`config.mk`:
```
export PLATFORM = asap7
export DESIGN_NAME = alu_mc
export DESIGN_NICKNAME = d
export VERILOG_FILES = /design/src/rtl/alu_pkg.sv /design/src/rtl/muldiv_iter.sv /design/src/rtl/alu_mc.sv
export SDC_FILE = /design/constraint.sdc
export NUM_CORES = 1
export LEC_CHECK = 0
export ABC_AREA = 1
export BUFFER_PORTS_ARGS = -buffer_cell BUFx2_ASAP7_75t_R
export CAP_MARGIN = 20
export CORE_MARGIN = 1.5
export CORE_UTILIZATION = 40
export CORNER = BC
export CTS_CLUSTER_DIAMETER = 40
export CTS_CLUSTER_SIZE = 12
export DETAILED_ROUTE_END_ITERATION = 12
export GPL_ROUTABILITY_DRIVEN = 1
export PLACE_DENSITY = 0.63
export SLEW_MARGIN = 25
export SYNTH_ARGS = -nofsm -noshare
export SYNTH_HDL_FRONTEND = slang
export SYNTH_SLANG_ARGS = --single-unit
```
`constraint.sdc`:
```
# times in ps, capacitances in fF
create_clock -name clk -period 320 [get_ports clk]
set_input_delay 16 -clock clk [delete_from_list [all_inputs] [get_ports clk]]
set_output_delay 16 -clock clk [all_outputs]
set_load 2 [all_outputs]
```
`src/rtl/alu_pkg.sv`:
```
// Shared types for the multi-cycle ALU: opcode and FSM state enums plus opcode-class helpers.
// Latency: n/a (types and pure functions only).
// Backpressure: n/a.
package alu_pkg;

    typedef enum logic [4:0] {
        OP_ADD    = 5'h00,
        OP_SUB    = 5'h01,
        OP_XOR    = 5'h02,
        OP_OR     = 5'h03,
        OP_AND    = 5'h04,
        OP_SLL    = 5'h05,
        OP_SRL    = 5'h06,
        OP_SRA    = 5'h07,
        OP_SLT    = 5'h08,
        OP_SLTU   = 5'h09,
        OP_BEQ    = 5'h0A,
        OP_BNE    = 5'h0B,
        OP_BLT    = 5'h0C,
        OP_BGE    = 5'h0D,
        OP_BLTU   = 5'h0E,
        OP_BGEU   = 5'h0F,
        OP_MUL    = 5'h10,
        OP_MULH   = 5'h11,
        OP_MULHSU = 5'h12,
        OP_MULHU  = 5'h13,
        OP_DIV    = 5'h14,
        OP_DIVU   = 5'h15,
        OP_REM    = 5'h16,
        OP_REMU   = 5'h17
    } alu_op_e;

    typedef enum logic [1:0] {
        IDLE = 2'd0,
        BUSY = 2'd1,
        DONE = 2'd2
    } state_e;

    // RV-M block occupies 0x10-0x17.
    function automatic logic is_muldiv(input logic [4:0] op);
        return op[4:3] == 2'b10;
    endfunction

    // Branch compares occupy 0x0A-0x0F.
    function automatic logic is_branch(input logic [4:0] op);
        return (op[4:3] == 2'b01) && (op[2:1] != 2'b00);
    endfunction

endpackage

```
`src/rtl/muldiv_iter.sv`:
```
// Radix-2 iterative multiply (shift-add) / divide (restoring) engine with sign pre/post correction.
// Latency: exactly XLEN cycles after start; done pulses during the final iteration cycle.
// Backpressure: none; result holds in the registers until the next start.
// Ports: clk, rst (async active-high), flush (kills run), start (load operands),
//        op (low 3 bits of the M opcode), a/b operands, done pulse, result.
module muldiv_iter #(
    parameter int XLEN = 32
) (
    input  logic            clk,
    input  logic            rst,
    input  logic            flush,
    input  logic            start,
    input  logic [2:0]      op,
    input  logic [XLEN-1:0] a,
    input  logic [XLEN-1:0] b,
    output logic            done,
    output logic [XLEN-1:0] result
);

    localparam int CNT_W = $clog2(XLEN);

    logic              busy_q;
    logic [CNT_W-1:0]  cnt_q;
    logic [2:0]        op_q;
    logic [XLEN-1:0]   hi_q;      // mul: product high half; div: partial remainder
    logic [XLEN-1:0]   lo_q;      // mul: multiplier / product low half; div: dividend -> quotient
    logic [XLEN-1:0]   mcand_q;   // mul: multiplicand magnitude; div: divisor magnitude
    logic              neg_q;     // negate product or quotient at the end
    logic              neg_rem_q; // remainder follows dividend sign

    // Operand signedness: MULH/MULHSU/DIV/REM treat a as signed; MULH/DIV/REM treat b as signed.
    logic            a_signed, b_signed, a_neg, b_neg;
    logic [XLEN-1:0] a_mag, b_mag;

    always_comb begin
        a_signed = (op == 3'd1) || (op == 3'd2) || (op == 3'd4) || (op == 3'd6);
        b_signed = (op == 3'd1) || (op == 3'd4) || (op == 3'd6);
        a_neg    = a_signed & a[XLEN-1];
        b_neg    = b_signed & b[XLEN-1];
        a_mag    = a_neg ? (~a + 1'b1) : a;
        b_mag    = b_neg ? (~b + 1'b1) : b;
    end

    // One iteration of each datapath.
    logic [XLEN:0]   mul_sum;
    logic [XLEN:0]   rem_sh;
    logic [XLEN-1:0] rem_diff;
    logic            rem_ge;

    always_comb begin
        mul_sum  = {1'b0, hi_q} + (lo_q[0] ? {1'b0, mcand_q} : '0);
        rem_sh   = {hi_q, lo_q[XLEN-1]};
        // Remainder is always below the divisor, so the low XLEN bits of the
        // difference are exact whenever the shifted remainder reaches it.
        rem_diff = rem_sh[XLEN-1:0] - mcand_q;
        rem_ge   = rem_sh[XLEN] | (rem_sh[XLEN-1:0] >= mcand_q);
    end

    assign done = busy_q && (cnt_q == CNT_W'(XLEN - 1));

    always_ff @(posedge clk or posedge rst) begin
        if (rst) begin
            busy_q    <= 1'b0;
            cnt_q     <= '0;
            op_q      <= '0;
            hi_q      <= '0;
            lo_q      <= '0;
            mcand_q   <= '0;
            neg_q     <= 1'b0;
            neg_rem_q <= 1'b0;
        end else if (flush) begin
            busy_q <= 1'b0;
        end else if (start) begin
            busy_q    <= 1'b1;
            cnt_q     <= '0;
            op_q      <= op;
            hi_q      <= '0;
            lo_q      <= op[2] ? a_mag : b_mag;
            mcand_q   <= op[2] ? b_mag : a_mag;
            neg_q     <= a_neg ^ b_neg;
            neg_rem_q <= a_neg;
        end else if (busy_q) begin
            cnt_q <= cnt_q + 1'b1;
            if (done) begin
                busy_q <= 1'b0;
            end
            if (op_q[2]) begin
                hi_q <= rem_ge ? rem_diff : rem_sh[XLEN-1:0];
                lo_q <= {lo_q[XLEN-2:0], rem_ge};
            end else begin
                hi_q <= mul_sum[XLEN:1];
                lo_q <= {mul_sum[0], lo_q[XLEN-1:1]};
            end
        end
    end

    logic [2*XLEN-1:0] prod_fix;
    logic [XLEN-1:0]   quot_fix, rem_fix;

    always_comb begin
        prod_fix = neg_q ? (~{hi_q, lo_q} + 1'b1) : {hi_q, lo_q};
        quot_fix = neg_q ? (~lo_q + 1'b1) : lo_q;
        rem_fix  = neg_rem_q ? (~hi_q + 1'b1) : hi_q;
        if (op_q[2]) begin
            result = op_q[1] ? rem_fix : quot_fix;
        end else begin
            result = (op_q[1:0] == 2'b00) ? prod_fix[XLEN-1:0] : prod_fix[2*XLEN-1:XLEN];
        end
    end

endmodule

```
`src/rtl/alu_mc.sv`:
```
// Multi-cycle RV32I/RV64I ALU + RV-M unit with valid/ready on both sides.
// Latency: 1 cycle for base/illegal/div-special ops, XLEN+1 for iterative M ops.
// Backpressure: result held in DONE until out_ready; in_ready only in IDLE (forced low by flush).
// Ports: clk, rst (async active-high), flush, in_valid/in_ready, alu_op, rs1_data, rs2_data,
//        out_valid/out_ready, alu_out, zero (branch flag).
// Build option: FAST_MUL_EN makes MUL/MULH/MULHSU/MULHU single-cycle combinational.
module alu_mc
    import alu_pkg::*;
#(
    parameter int XLEN = 32
) (
    input  logic            clk,
    input  logic            rst,
    input  logic            flush,
    input  logic            in_valid,
    output logic            in_ready,
    input  logic [4:0]      alu_op,
    input  logic [XLEN-1:0] rs1_data,
    input  logic [XLEN-1:0] rs2_data,
    output logic            out_valid,
    input  logic            out_ready,
    output logic [XLEN-1:0] alu_out,
    output logic            zero
);

    localparam int SHAMT_W = $clog2(XLEN);

    state_e          state_q, state_d;
    logic [XLEN-1:0] res_q;
    logic            zero_q;
    logic            eng_sel_q;   // result comes from the iterative engine

    logic            accept;
    logic            eng_start, eng_done;
    logic [XLEN-1:0] eng_result;

    assign in_ready  = (state_q == IDLE) && !flush;
    assign accept    = in_valid && in_ready;
    assign out_valid = (state_q == DONE);

    // Single-cycle evaluation of the incoming request.
    logic [SHAMT_W-1:0] shamt;
    logic               lt_s, lt_u, eq, b_zero, div_ovf;
    logic [XLEN-1:0]    quick_res;
    logic               cmp_flag;
    logic               quick;     // finishes in one cycle (IDLE -> DONE)

`ifdef FAST_MUL_EN
    logic [2*XLEN-1:0] fm_a, fm_b, fm_prod;
    always_comb begin
        fm_a    = {{XLEN{rs1_data[XLEN-1] & ((alu_op == OP_MULH) || (alu_op == OP_MULHSU))}}, rs1_data};
        fm_b    = {{XLEN{rs2_data[XLEN-1] & (alu_op == OP_MULH)}}, rs2_data};
        fm_prod = fm_a * fm_b;
    end
`endif

    always_comb begin
        shamt   = rs2_data[SHAMT_W-1:0];
        lt_s    = $signed(rs1_data) < $signed(rs2_data);
        lt_u    = rs1_data < rs2_data;
        eq      = rs1_data == rs2_data;
        b_zero  = rs2_data == '0;
        div_ovf = (rs1_data == {1'b1, {(XLEN-1){1'b0}}}) && (rs2_data == '1);

        quick_res = '0;
        cmp_flag  = 1'b0;
        quick     = !is_muldiv(alu_op);
        case (alu_op)
            OP_ADD:  quick_res = rs1_data + rs2_data;
            OP_SUB:  quick_res = rs1_data - rs2_data;
            OP_XOR:  quick_res = rs1_data ^ rs2_data;
            OP_OR:   quick_res = rs1_data | rs2_data;
            OP_AND:  quick_res = rs1_data & rs2_data;
            OP_SLL:  quick_res = rs1_data << shamt;
            OP_SRL:  quick_res = rs1_data >> shamt;
            OP_SRA:  quick_res = $signed(rs1_data) >>> shamt;
            OP_SLT:  quick_res = {{(XLEN-1){1'b0}}, lt_s};
            OP_SLTU: quick_res = {{(XLEN-1){1'b0}}, lt_u};
            OP_BEQ:  cmp_flag  = eq;
            OP_BNE:  cmp_flag  = !eq;
            OP_BLT:  cmp_flag  = lt_s;
            OP_BGE:  cmp_flag  = !lt_s;
            OP_BLTU: cmp_flag  = lt_u;
            OP_BGEU: cmp_flag  = !lt_u;
            OP_MUL, OP_MULH, OP_MULHSU, OP_MULHU: begin
`ifdef FAST_MUL_EN
                quick     = 1'b1;
                quick_res = (alu_op == OP_MUL) ? fm_prod[XLEN-1:0] : fm_prod[2*XLEN-1:XLEN];
`else
                quick     = 1'b0;
`endif
            end
            // alu_op[1] separates REM/REMU from DIV/DIVU.
            OP_DIV, OP_REM: begin
                if (b_zero) begin
                    quick     = 1'b1;
                    quick_res = alu_op[1] ? rs1_data : '1;
                end else if (div_ovf) begin
                    quick     = 1'b1;
                    quick_res = alu_op[1] ? '0 : rs1_data;
                end
            end
            OP_DIVU, OP_REMU: begin
                if (b_zero) begin
                    quick     = 1'b1;
                    quick_res = alu_op[1] ? rs1_data : '1;
                end
            end
            default: ;  // illegal opcodes produce 0 / zero=0
        endcase
    end

    assign eng_start = accept && !quick;

    muldiv_iter #(.XLEN(XLEN)) u_muldiv (
        .clk    (clk),
        .rst    (rst),
        .flush  (flush),
        .start  (eng_start),
        .op     (alu_op[2:0]),
        .a      (rs1_data),
        .b      (rs2_data),
        .done   (eng_done),
        .result (eng_result)
    );

    always_ff @(posedge clk or posedge rst) begin
        if (rst) begin
            state_q <= IDLE;
        end else begin
            state_q <= state_d;
        end
    end

    always_comb begin
        state_d = state_q;
        case (state_q)
            IDLE:    if (accept)    state_d = quick ? DONE : BUSY;
            BUSY:    if (eng_done)  state_d = DONE;
            DONE:    if (out_ready) state_d = IDLE;
            default: state_d = IDLE;
        endcase
        if (flush) begin
            state_d = IDLE;
        end
    end

    always_ff @(posedge clk or posedge rst) begin
        if (rst) begin
            res_q     <= '0;
            zero_q    <= 1'b0;
            eng_sel_q <= 1'b0;
        end else if (accept) begin
            res_q     <= quick_res;
            zero_q    <= is_branch(alu_op) & cmp_flag;
            eng_sel_q <= !quick;
        end
    end

    // Outputs read as zero outside DONE so a flushed or reset op leaves nothing visible.
    assign alu_out = (state_q == DONE) ? (eng_sel_q ? eng_result : res_q) : '0;
    assign zero    = (state_q == DONE) && zero_q;

endmodule
```
==> results list, run 1 <==
- The commonest cells after synthesis are NAND2x1_ASAP7_75t_R (618), NOR2x1_ASAP7_75t_R (578), AO21x1_ASAP7_75t_R (561), OAI21x1_ASAP7_75t_R (544), INVx1_ASAP7_75t_R (496).
* Count of TritonRoute iterations in the first routing pass: 4
* CP Data Required Time: 304 ps
- Total Wirelength: 18.15 mm
* Clock Skews: 7.464 ps
- The via count of the first global-routing pass is 39060.
- Critical path type: reg -> out
- Buffers added on ports: 108
- Final count of hold timing violations: 0
- The routed design could run at a clock period as short as 346.4 ps.
* Largest net degree at the start of global routing: 87
- Clock slew at reported path FFs: 11 ps
- Summing all placed instances gives a cell area of 536.5 um2.
- Ranked by total cell area, the synthesized netlist is headed by OAI21x1_ASAP7_75t_R (13%), AOI21x1_ASAP7_75t_R (11%), DFFASRHQNx1_ASAP7_75t_R (11%).
- Sequential area share after synthesis: 0.1076
* Overflow left after global routing: 0
* Number of vias in the routed layout: 46240
- Slew at the pin closest to its max-slew limit: 213.9 ps
- Dividing the detail-routed wire length by the instance count gives 3.246 um.
* Leakage power of the design: 353.4 nW
- The worst-case IR drop observed on VDD is 12.46 mV.
- The net count of the finished layout is 5329.
- Biggest area consumer among synthesized cells: OAI21x1_ASAP7_75t_R
- Core area: 0.001255 mm2
* Flop and latch count out of synthesis: 143
* Relative max-transition margin: 0.3315
* Logic depth of the worst register-to-register path: 14
* Clock Latency Late Sink: 64 ps
- The worst setup path is launched from a flop.
* Routability-driven placement congestion ratio: 0.6741
- Netlist cell types: 44
* Routed Antenna Nets: 0
- Setup repair after global routing could not meet its margin everywhere.
- TritonCTS clock tree: done
- Failing checks: setup timing
- Based on the critical path, the design can be clocked at up to 2887 MHz.
* # diodes: 0
- CTS sink count: 143
- Category of the worst setup path capture point: output port
- Die width: 38.50 um
- After detailed routing, the number of remaining DRC violations is 0.
- Mapped Area: 504.0 um2
* Average via count per standard cell: 8.271
- Power spread over the standard cell area amounts to 22490 mW/mm2.
- In this run, CTS created clock tree buffers numbering 17.
- Worst hold slack after final layout: 3.635 ps
- Longest Clk Path Bufs: 2
- For this configuration, the core starts out at a cell density of 0.4016.
- YS warnings: 1
- For this run, the leading register cell type out of synthesis is DFFASRHQNx1_ASAP7_75t_R.
- Setup-failing EPs final: 32
- The H-tree was split into 4 levels.
- Global-route wire length before repair: 25.36 mm
- The number of max-slew violations in the final report is 0.
- Async SR Flop Fraction: 1.000
- Fraction of synthesized cell area taken by the top area cell type: 0.1259
- For this design the top-level I/O count stands at 109.
- In the synthesized netlist, the number of instances is 4846.
- Clock tree synthesis selected as its root buffer the cell BUFx8_ASAP7_75t_R.
- HP Class: in -> async
- Total of max-cap violations: 0
- Average size of a mapped cell: 0.1040 um2
* Synth-to-layout area growth: 10.92%
- The die covers 0.001482 mm2.
- Gr usage total: 0.1423
- Final design instance area without fill: 559.0 um2
- Final cycle utilization of the critical path: 1.083
- Num rows: 131
- Arrival time reported for the critical path endpoint: 330 ps
- Crit-path max FO: 4
- Setup slack after layout: -26.40 ps
- The HPWL after detailed placement is 15.26 mm.
- NAND2x1_ASAP7_75t_R is the most common cell in the netlist.
- Share of final-layout standard cells stronger than drive strength 1: 0.2685
* Run status: finished, violations left
- The die is 38.50 um tall.
- After the first detailed-routing iteration, the DRC count stood at 897.
[flip-flops by register name, indices dropped and copies added, names as in the netlist]
register,flops
state_q,2
zero_q,1
u_muldiv.mcand_q,32
u_muldiv.cnt_q,5
res_q,32
u_muldiv.lo_q,32
eng_sel_q,1
u_muldiv.neg_q,1
u_muldiv.neg_rem_q,1
u_muldiv.hi_q,32
u_muldiv.op_q,3
u_muldiv.busy_q,1
[report_power, final]
group	switching (W)	internal, W	leakage (nW)
combinational	0.00595	0.00427	330
clock	0.000389	0.000554	6.93
sequential	0.000403	0.00100	16.5
total	0.00674	0.00582	353
[logic make-up (layout without fill, tap and decap cells)]
family                     Yosys count  after routing  share of synthesized area
AOI/OAI and AO/OA                 1787           1787                     0.3807
DFF                                143            143                     0.1076
buffers and inverters              792           1067                    0.08876
other                                1            143                 0.00008679
and+or+nand+nor                   1872           1872                     0.3432
adders and majority gates           16             16                   0.004889
xor gates and xnor gates           235            235                    0.07478
[layout make-up]
class | count | area, um2
Tap cell | 328 | 9.564
Multi-Input combinational cell | 3910 | 409.3
Tie cell | 143 | 6.255
Fill cell | 6908 | 695.8
Sequential cell | 143 | 54.21
Inverter | 502 | 22.26
Timing Repair Buffer | 533 | 49.30
Clock inverter | 13 | 2.377
Clock buffer | 19 | 5.774
[critical path, cell delays in order (launching register included)]
cell and delay, ps:
DFFASRHQNx1_ASAP7_75t_R 43, BUFx3_ASAP7_75t_R 17, NAND2x2_ASAP7_75t_R 9, OR4x2_ASAP7_75t_R 40, BUFx6f_ASAP7_75t_R 18, NOR2x2_ASAP7_75t_R 11
NAND3x1_ASAP7_75t_R 13, AOI21x1_ASAP7_75t_R 20, NAND2x1_ASAP7_75t_R 10, XOR2x2_ASAP7_75t_R 28, OAI21x1_ASAP7_75t_R 9, AOI21x1_ASAP7_75t_R 22
BUFx3_ASAP7_75t_R 20
[layout by cell type (no fill, tap or decap), drive strengths merged, types with 5 or more instances in the layout]
cell and n:
AO221 5, AO22 8, AND3 152, AOI22 11
NOR3 24, TIEHI 143, AOI221 6, OAI21 544
AO21 561, OR4 17, FA 5, AOI21 479
AOI211 7, CKINVDC 5, OR3 8, AND2 334
NAND3 75, NOR2 581, MAJ 11, OA21 145
AND4 33, XOR2 197, XNOR2 38, NAND2 625
OR2 17, INV 510, BUF 552, OA22 6
DFFASRHQN 143, OA211 10
[repair_timing]
item                                   CTS  global route
hold buffers                            15             0
setup buffers                           34            49
setup endpoints to repair               32            56
endpoints found under the hold margin   35             0
resized for setup                       79            57
pin swaps                               53            64
[final timing paths]
check	slack (ps)	endpoint	startpoint
hold reg to reg	39	res_q[8]$_DFFE_PP0P_	res_q[8]$_DFFE_PP0P_
setup / recovery	-26	alu_out[20]	u_muldiv.lo_q[0]$_DFFE_PP0P_
setup reg to reg	1	u_muldiv.hi_q[0]$_DFFE_PP0P_	u_muldiv.mcand_q[17]$_DFFE_PP0P_
max in group asynchronous	247	u_muldiv.mcand_q[21]$_DFFE_PP0P_	rst
min in group clk	4	res_q[11]$_DFFE_PP0P_	rs1_data[11]
hold / removal	4	u_muldiv.lo_q[14]$_DFFE_PP0P_	rst
[layer usage]
metal,wire length (um),GRT usage,up-vias
M1,-,-,16650
M2,6007,0.3170,25450
M3,8823,0.2913,3749
M4,2547,0.04399,366
M5,725,0.03802,26
M6,32,0.001285,8
M7,10,0.0006717,-
[metrics by stage]
| step | power (W) | utilization | std cells | setup WS, ps | TNS (ps) |
|---|---|---|---|---|---|
| final | 0.01257 | 0.4455 | 5591 | -26.40 | -556.8 |
| after global routing | 0.01291 | 0.4455 | 5591 | -33.20 | -864.0 |
| after CTS | 0.01217 | 0.4396 | 5543 | -30.92 | -705.7 |
| after detailed placement | 0.01101 | 0.4275 | 5462 | 2.097 | 0 |
| after global placement | 0.01096 | 0.4275 | 5462 | 1.684 | 0 |
| after floorplan | 0.009530 | - | 4988 | 1.228 | 0 |
Power figures use the tool's default switching activity.
==> inputs of run 2 (changes only) <==
Settings changed: CTS_CLUSTER_SIZE 12 to 25, PLACE_DENSITY 0.63 to 0.61.
Clock period 320 ps to 370 ps, I/O delays scaled along.
==> results list, run 2 (synthesis gave the netlist of run 1 again) <==
* Run status: finished clean (was finished, violations left)
- The width of the die came to 38.50 um (unchanged).
- Of the available clock period, the critical path in the final layout requires 0.9743.
- Overflow left after global routing: 0 (unchanged)
- The kind of start point of the critical path was a flop (unchanged).
* Final critical delay including setup and external delays: 360.5 ps
* Delay contributed by the slowest stage of the critical path: 46 ps (was 43 ps)
- Most frequent standard cell in the layout excluding fill and tap cells: NAND2x1_ASAP7_75t_R (unchanged)
- The slowest cell on the critical path was DFFASRHQNx1_ASAP7_75t_R (unchanged).
- The final number of setup-violating endpoints was 0 (was 32).
* Total of max-cap violations: 0 (unchanged)
* Filler cell count in the final layout: 6839 (was 6908)
* Buffers added on ports: 108 (unchanged)
- Total Wirelength: 18.15 mm (about the same)
* Gr usage total: 0.1419 (was 0.1423)
* # diodes: 0 (unchanged)
- Sum of routed wire segments on M2: 6.197 mm (was 6.007 mm)
* Ordered list of cells on the worst path: BUFx6f, AND2x4, AND2x2, AND3x2, AND2x2, NAND3x1, OAI21x1, BUFx3, OAI21x1, AOI21x1, OAI21x1, AOI21x1, BUFx2 (was BUFx3, NAND2x2, OR4x2, BUFx6f, NOR2x2, NAND3x1, AOI21x1, NAND2x1, XOR2x2, OAI21x1, AOI21x1, BUFx3)
- Clock root cell: BUFx8_ASAP7_75t_R (unchanged)
- The number of nets still failing antenna checks after routing was 0 (unchanged).
- The worst setup margin is 9.494 ps (was -26.40 ps).
* Synth-to-layout area growth: 5.523% (was 10.92%)
* Logic depth of the worst register-to-register path: 14 (unchanged)
- Remaining routing DRC violations: 0 (unchanged)
* HP Class: in -> async (unchanged)
* Share of final-layout standard cells stronger than drive strength 1: 0.2242 (was 0.2685)
- Post-detailed-placement cell area: 520.2 um2 (was 536.5 um2)
- Flop2flop setup slack: 22 ps (was 1 ps)
- The effective utilization at floorplan came to 0.4016 (unchanged).
- The clock latency reported for the late side of the worst-skew pair came to 63 ps (was 64 ps).
- Worst hold slack after final layout: 1.283 ps (was 3.635 ps)
* Final design instance area without fill: 531.8 um2 (was 559.0 um2)
- Unrepaired setup endpoints after global routing: no (was yes)
* Number of nets in the finished design: 5095 (was 5329)
- Vert. Die Dim: 38.50 um (unchanged)
- Clock slew at reported path FFs: 11 ps (about the same)
- Hpwl dp: 15.08 mm (was 15.26 mm)
* Slew at the pin closest to its max-slew limit: 253.7 ps (was 213.9 ps)
- Area of the die: 0.001482 mm2 (unchanged)
* Top-Level Pins: 109 (unchanged)
- Crit-path max FO: 12 (was 4)
- Sum of M4 wire segment lengths after detailed routing: 2.442 mm (was 2.547 mm)
- Timing would allow up to 2774 MHz.
- Setup slack at placement: 21.73 ps (was 2.097 ps)
* Final count of hold timing violations: 0 (unchanged)
- The aggregate negative setup slack was 0 ps (was -556.8 ps).
* Final slew viol count: 0 (unchanged)
- Num rows: 131 (unchanged)
- The largest net degree at the start of global routing is 116 (was 87).
- The data required time at the worst endpoint was 352 ps (was 304 ps).
* CTS H-Tree Depth: 4 (unchanged)
- Number of DRC markers after the initial detailed-route iteration: 898 (was 897)
- The type of destination of the critical path was an output port (unchanged).
- Reg-to-Reg End: u_muldiv.hi_q[13]$_DFFE_PP0P_ (was u_muldiv.hi_q[0]$_DFFE_PP0P_)
- The number of search-and-repair iterations in the first detailed-routing pass is 5 (was 4).
* Relative max-transition margin: 0.2071 (was 0.3315)
- Number of global-route vias before repair: 38160 (was 39060)
* Critical register-to-register path startpoint: u_muldiv.lo_q[0]$_DFFE_PP0P_ (was u_muldiv.mcand_q[17]$_DFFE_PP0P_)
* Routed wirelength normalized by instance count: 3.390 um (was 3.246 um)
- Longest Clk Path Bufs: 2 (unchanged)
- Counting stages on the worst path, the most repeated cell is OAI21x1_ASAP7_75t_R.
- Total power density per cell area: 19560 mW/mm2 (was 22490 mW/mm2)
- The CTS tree was done (unchanged).
- Most used cells in the layout excluding fill and tap cells: NAND2x1_ASAP7_75t_R (615), NOR2x1_ASAP7_75t_R (574), AO21x1_ASAP7_75t_R (561) (was NAND2x1_ASAP7_75t_R (603), NOR2x1_ASAP7_75t_R (561), AO21x1_ASAP7_75t_R (556))
- The number of sinks driven by the clock tree is 143 (unchanged).
* Critical path type: reg -> out (unchanged)
- Routability-driven placement congestion ratio: 0.6625 (was 0.6741)
* Worst setup path start: u_muldiv.hi_q[1]$_DFFE_PP0P_ (was u_muldiv.lo_q[0]$_DFFE_PP0P_)
- The wire length of the first global-routing pass came to 25.21 mm (was 25.36 mm).
- The placeable core area was 0.001255 mm2 (unchanged).
- The total vias in the final route came to 45540 (was 46240).
* Leakage power of the design: 326.3 nW (was 353.4 nW)
* Endpoint of the worst setup timing path: alu_out[14] (was alu_out[20])
* Average via count per standard cell: 8.506 (was 8.271)
- Inserted Clock Buffers: 17 (unchanged)
* IR Drop Worst-Case VDD: 10.82 mV (was 12.46 mV)
- Arrival time reported for the critical path endpoint: 342 ps (was 330 ps)
* Detailed-routed wire length on M3: 8.831 mm (was 8.823 mm)
- Clock Skews: 6.072 ps (was 7.464 ps)
==> run 2: how the worst min path moves through the flow <==
stage	slack [ps]	endpoint	depth (start not counted)
after floorplan	36	res_q[8]$_DFFE_PP0P_	1
after global placement	40	res_q[8]$_DFFE_PP0P_	1
after detailed placement	40	res_q[8]$_DFFE_PP0P_	1
after CTS	0.7	res_q[28]$_DFFE_PP0P_	5
after global routing	2	u_muldiv.lo_q[26]$_DFFE_PP0P_	4
final	1	u_muldiv.lo_q[26]$_DFFE_PP0P_	4
==> run 2: final cells by class <==
type	count	area (um2)	share of cell area
well taps	328	9.564	0.01798
flip-flops and latches	143	54.21	0.1019
repair buffers	299	26.30	0.04946
tie cells	143	6.255	0.01176
inverters	502	22.13	0.04162
clock buffers	23	6.590	0.01239
multi-input cells	3910	406.2	0.7638
clock inverters	6	0.5395	0.001014
==> run 2: what timing repair did <==
action / CTS / global route
pin swaps: 8 / 7
resized for setup: 10 / 13
endpoints found under the setup margin: 20 / 17
endpoints found under the hold margin: 42 / 0
setup buffers: 9 / 11
hold buffers: 11 / 0
==> run 2: stage by stage <==
step	power (W)	std cells	util
after floorplan	0.008242	4988	-
after global placement	0.009327	5292	0.4145
after CTS	0.01024	5341	0.4220
after global routing	0.01069	5354	0.4238
after detailed placement	0.009361	5292	0.4145
final	0.01040	5354	0.4238
==> run 2: critical path: cells and delay by family, from the launching register on <==
family / cells / cell delay, ps
compound gates: 5 / 64
flops: 1 / 46
buf+inv: 3 / 60
simple gates: 5 / 100
==> run 2: where the power goes <==
part / total [W] / switching [W] / internal, W
combinational: 0.00829 / 0.00492 / 0.00336
clock: 0.000824 / 0.000304 / 0.000520
sequential: 0.00129 / 0.000423 / 0.000869
==> run 2: per-layer routing <==
| layer | global-route usage | up-vias | share of wire |
|---|---|---|---|
| M7 | 0 | - | 0.00011 |
| M6 | 0 | 4 | 0.0020 |
| M5 | 0.03403 | 28 | 0.035 |
| M4 | 0.04527 | 360 | 0.13 |
| M3 | 0.2910 | 3588 | 0.49 |
| M2 | 0.3185 | 25380 | 0.34 |
| M1 | - | 16180 | - |
==> inputs of run 3 (changes only) <==
==> constraint.sdc (replaced) <==
# times in ps, capacitances in fF
create_clock -name clk -period 370 [get_ports clk]
set_input_delay 74 -clock clk [delete_from_list [all_inputs] [get_ports clk]]
set_output_delay 74 -clock clk [all_outputs]
set_load 2 [all_outputs]
==> results list, run 3 (synthesis gave the netlist of run 1 again) <==
* Synth-to-layout area growth: 10.98% (was 5.523%)
- Sum of routed wire segments on M2: 6.232 mm (was 6.197 mm)
* Crit-path max FO: 6 (was 12)
- Final count of hold timing violations: 0 (unchanged)
- The width of the die came to 38.50 um (unchanged).
* Number of vias in the routed layout: 46610 (was 45540)
- The final weighted congestion of routability-driven global placement is 0.6863 (was 0.6625).
- The overall routed net length was 18.48 mm (was 18.15 mm).
- Total power density per cell area: 19240 mW/mm2 (was 19560 mW/mm2)
- Kind of start point of the critical path: flop (unchanged)
* Slew at the pin closest to its max-slew limit: 219.4 ps (was 253.7 ps)
- Inserted Clock Buffers: 17 (unchanged)
* Average via count per standard cell: 8.285 (was 8.506)
* Count of TritonRoute iterations in the first routing pass: 5 (unchanged)
* Number of global-route vias before repair: 39140 (was 38160)
- The highest signal layer in the routed design was M7 (unchanged).
- Global-route wire length before repair: 25.70 mm (was 25.21 mm)
- Setup Total Neg Slack: -556.1 ps (was 0 ps)
- The clock transition at the registers of the reported paths came to 12 ps (was 11 ps).
- Run status: finished, violations left (was finished clean)
- The slowest cell on the critical path was DFFASRHQNx1_ASAP7_75t_R (unchanged).
* Final critical delay including setup and external delays: 395.2 ps (was 360.5 ps)
* Critical path type: reg -> out (unchanged)
- Most frequent standard cell in the layout excluding fill and tap cells: NAND2x1_ASAP7_75t_R (unchanged)
- Relative max-transition margin: 0.3143 (was 0.2071)
- Leakage power of the design: 354.5 nW (was 326.3 nW)
- Delay contributed by the slowest stage of the critical path: 43 ps (was 46 ps)
- The placeable core area was 0.001255 mm2 (unchanged).
- The number of buffers on the longest clock path was 2 (unchanged).
- Hpwl dp: 15.56 mm (was 15.08 mm)
* Category of the worst setup path capture point: output port (unchanged)
- The data arrival time of the critical path was 321 ps (was 342 ps).
- Flop2flop setup slack: 18 ps (was 22 ps)
* Top-Level Pins: 109 (unchanged)
- Num rows: 131 (unchanged)
- Overflow left after global routing: 0 (unchanged)
- The data required time at the worst endpoint is 296 ps (was 352 ps).
- Share of final-layout standard cells stronger than drive strength 1: 0.2682 (was 0.2242)
- The number of max-cap violations is 0 (unchanged).
- The number of sinks driven by the clock tree was 143 (unchanged).
- Count of buffering cells on the critical path with inverters included: 2 (was 3)
* Gr usage total: 0.1446 (was 0.1419)
- The final period utilization came to 1.068 (was 0.9743).
- Ordered list of cells on the worst path: BUFx3, AND4x1, NAND2x2, NOR2x1, AND2x4, NAND3x2, OAI21x1, OAI21x1, XOR2x2, OAI21x1, AOI21x1, BUFx3 (was BUFx6f, AND2x4, AND2x2, AND3x2, AND2x2, NAND3x1, OAI21x1, BUFx3, OAI21x1, AOI21x1, OAI21x1, AOI21x1, BUFx2).
- The final cell area excluding filler cells came to 559.3 um2 (was 531.8 um2).
- CTS H-Tree Depth: 4 (unchanged)
* Maximum clock frequency: 2531 MHz (was 2774 MHz)
- Detailed-routed wire length on M3: 9.082 mm (was 8.831 mm)
- The average wire per standard cell is 3.285 um (was 3.390 um).
- The worst setup margin was -25.16 ps (was 9.494 ps).
* Clock Skews: 7.610 ps (was 6.072 ps)
- TritonCTS clock tree: done (unchanged)
- Failing checks: setup timing
- The cell total after placement came to 5515 (was 5292).
- The category of cells accounting for the largest share of critical-path delay is simple AND/OR/NAND/NOR gates (unchanged).
* Routed Antenna Nets: 0 (unchanged)
* Clock root cell: BUFx8_ASAP7_75t_R (unchanged)
* Initial core utilization: 0.4016 (unchanged)
- Vert. Die Dim: 38.50 um (unchanged)
- The number of port buffers was 108 (unchanged).
- IR Drop Worst-Case VDD: 10.82 mV (about the same)
- Cts-stage hold buffer count: 0 (was 11)
* Remaining routing DRC violations: 0 (unchanged)
- The final cell count without fillers is 5626 (was 5354).
- The clock latency reported for the late side of the worst-skew pair is 63 ps (about the same).
- Post-detailed-placement cell area: 541.5 um2 (was 520.2 um2)
- HP Class: in -> async (unchanged)
- # diodes: 0 (unchanged)
* Largest net degree at the start of global routing: 84 (was 116)
* Final slew viol count: 0 (unchanged)
* Util after Layout: 0.4457 (was 0.4238)
* Area of the die: 0.001482 mm2 (unchanged)
- The final number of setup-violating endpoints came to 32 (was 0).
- Number of nets in the finished design: 5364 (was 5095)
* Sum of M4 wire segment lengths after detailed routing: 2.628 mm (was 2.442 mm)
* Most used cells in the layout excluding fill and tap cells: NAND2x1_ASAP7_75t_R (614), NOR2x1_ASAP7_75t_R (570), AO21x1_ASAP7_75t_R (557) (was NAND2x1_ASAP7_75t_R (615), NOR2x1_ASAP7_75t_R (574), AO21x1_ASAP7_75t_R (561))
- Number of DRC markers after the initial detailed-route iteration: 802 (was 898)
* Library cell appearing most often on the critical path: OAI21x1_ASAP7_75t_R (unchanged)
- Unrepaired setup endpoints after global routing: yes (was no)
[run 3: repair_timing]
action / 4_1_cts / 5_1_grt
endpoints found under the setup margin: 32 / 35
gates resized for setup: 73 / 12
pin swaps: 33 / 46
setup buffers: 53 / 26
gates cloned: 0 / 0
[run 3: layout make-up]
type | instances | area, um2
tie cells | 143 | 6.255
inverters | 502 | 22.19
flip-flops and latches | 143 | 54.21
well taps | 328 | 9.564
multi-input cells | 3910 | 407.8
clock inverters | 12 | 1.648
repair buffers | 568 | 51.95
fillers | 7015 | 695.5
clock buffers | 20 | 5.686
[run 3: stage by stage]
stage	setup WS [ps]	power (W)	hold slack, ps
6_report	-25.16	0.01076	26.75
5_1_grt	-34.04	0.01104	24.44
3_5_place_dp	-0.01607	0.009498	48.11
4_1_cts	-31.69	0.01054	23.19
3_3_place_gp	2.893	0.009452	47.80
2_1_floorplan	1.084	0.008243	36.18
[run 3: layer usage]
metal | up-vias | track usage
M7 | - | 0.0008957
M6 | 6 | 0.0007874
M5 | 16 | 0.02735
M4 | 315 | 0.05165
M3 | 3558 | 0.2996
M2 | 25990 | 0.3212
M1 | 16720 | -
[run 3: path summary, 6_finish.rpt]
| check | end | cells after the start | startpoint |
|---|---|---|---|
| max | alu_out[13] | 12 | u_muldiv.lo_q[4]$_DFFE_PP0P_ |
| min | u_muldiv.lo_q[22]$_DFFE_PP0P_ | 2 | rst |
| max reg2reg | u_muldiv.hi_q[0]$_DFFE_PP0P_ | 16 | u_muldiv.hi_q[4]$_DFFE_PP0P_ |
| min reg2reg | res_q[8]$_DFFE_PP0P_ | 1 | res_q[8]$_DFFE_PP0P_ |
| max in group asynchronous | u_muldiv.mcand_q[2]$_DFFE_PP0P_ | 3 | rst |
| min in group clk | u_muldiv.op_q[0]$_DFFE_PP0P_ | 2 | alu_op[0] |
[run 3: where the power goes]
part / total, W / switching (W) / leakage (nW) / internal, W
clock: 0.000795 / 0.000333 / 6.65 / 0.000463
sequential: 0.00124 / 0.000372 / 16.5 / 0.000869
combinational: 0.00872 / 0.00508 / 331 / 0.00364
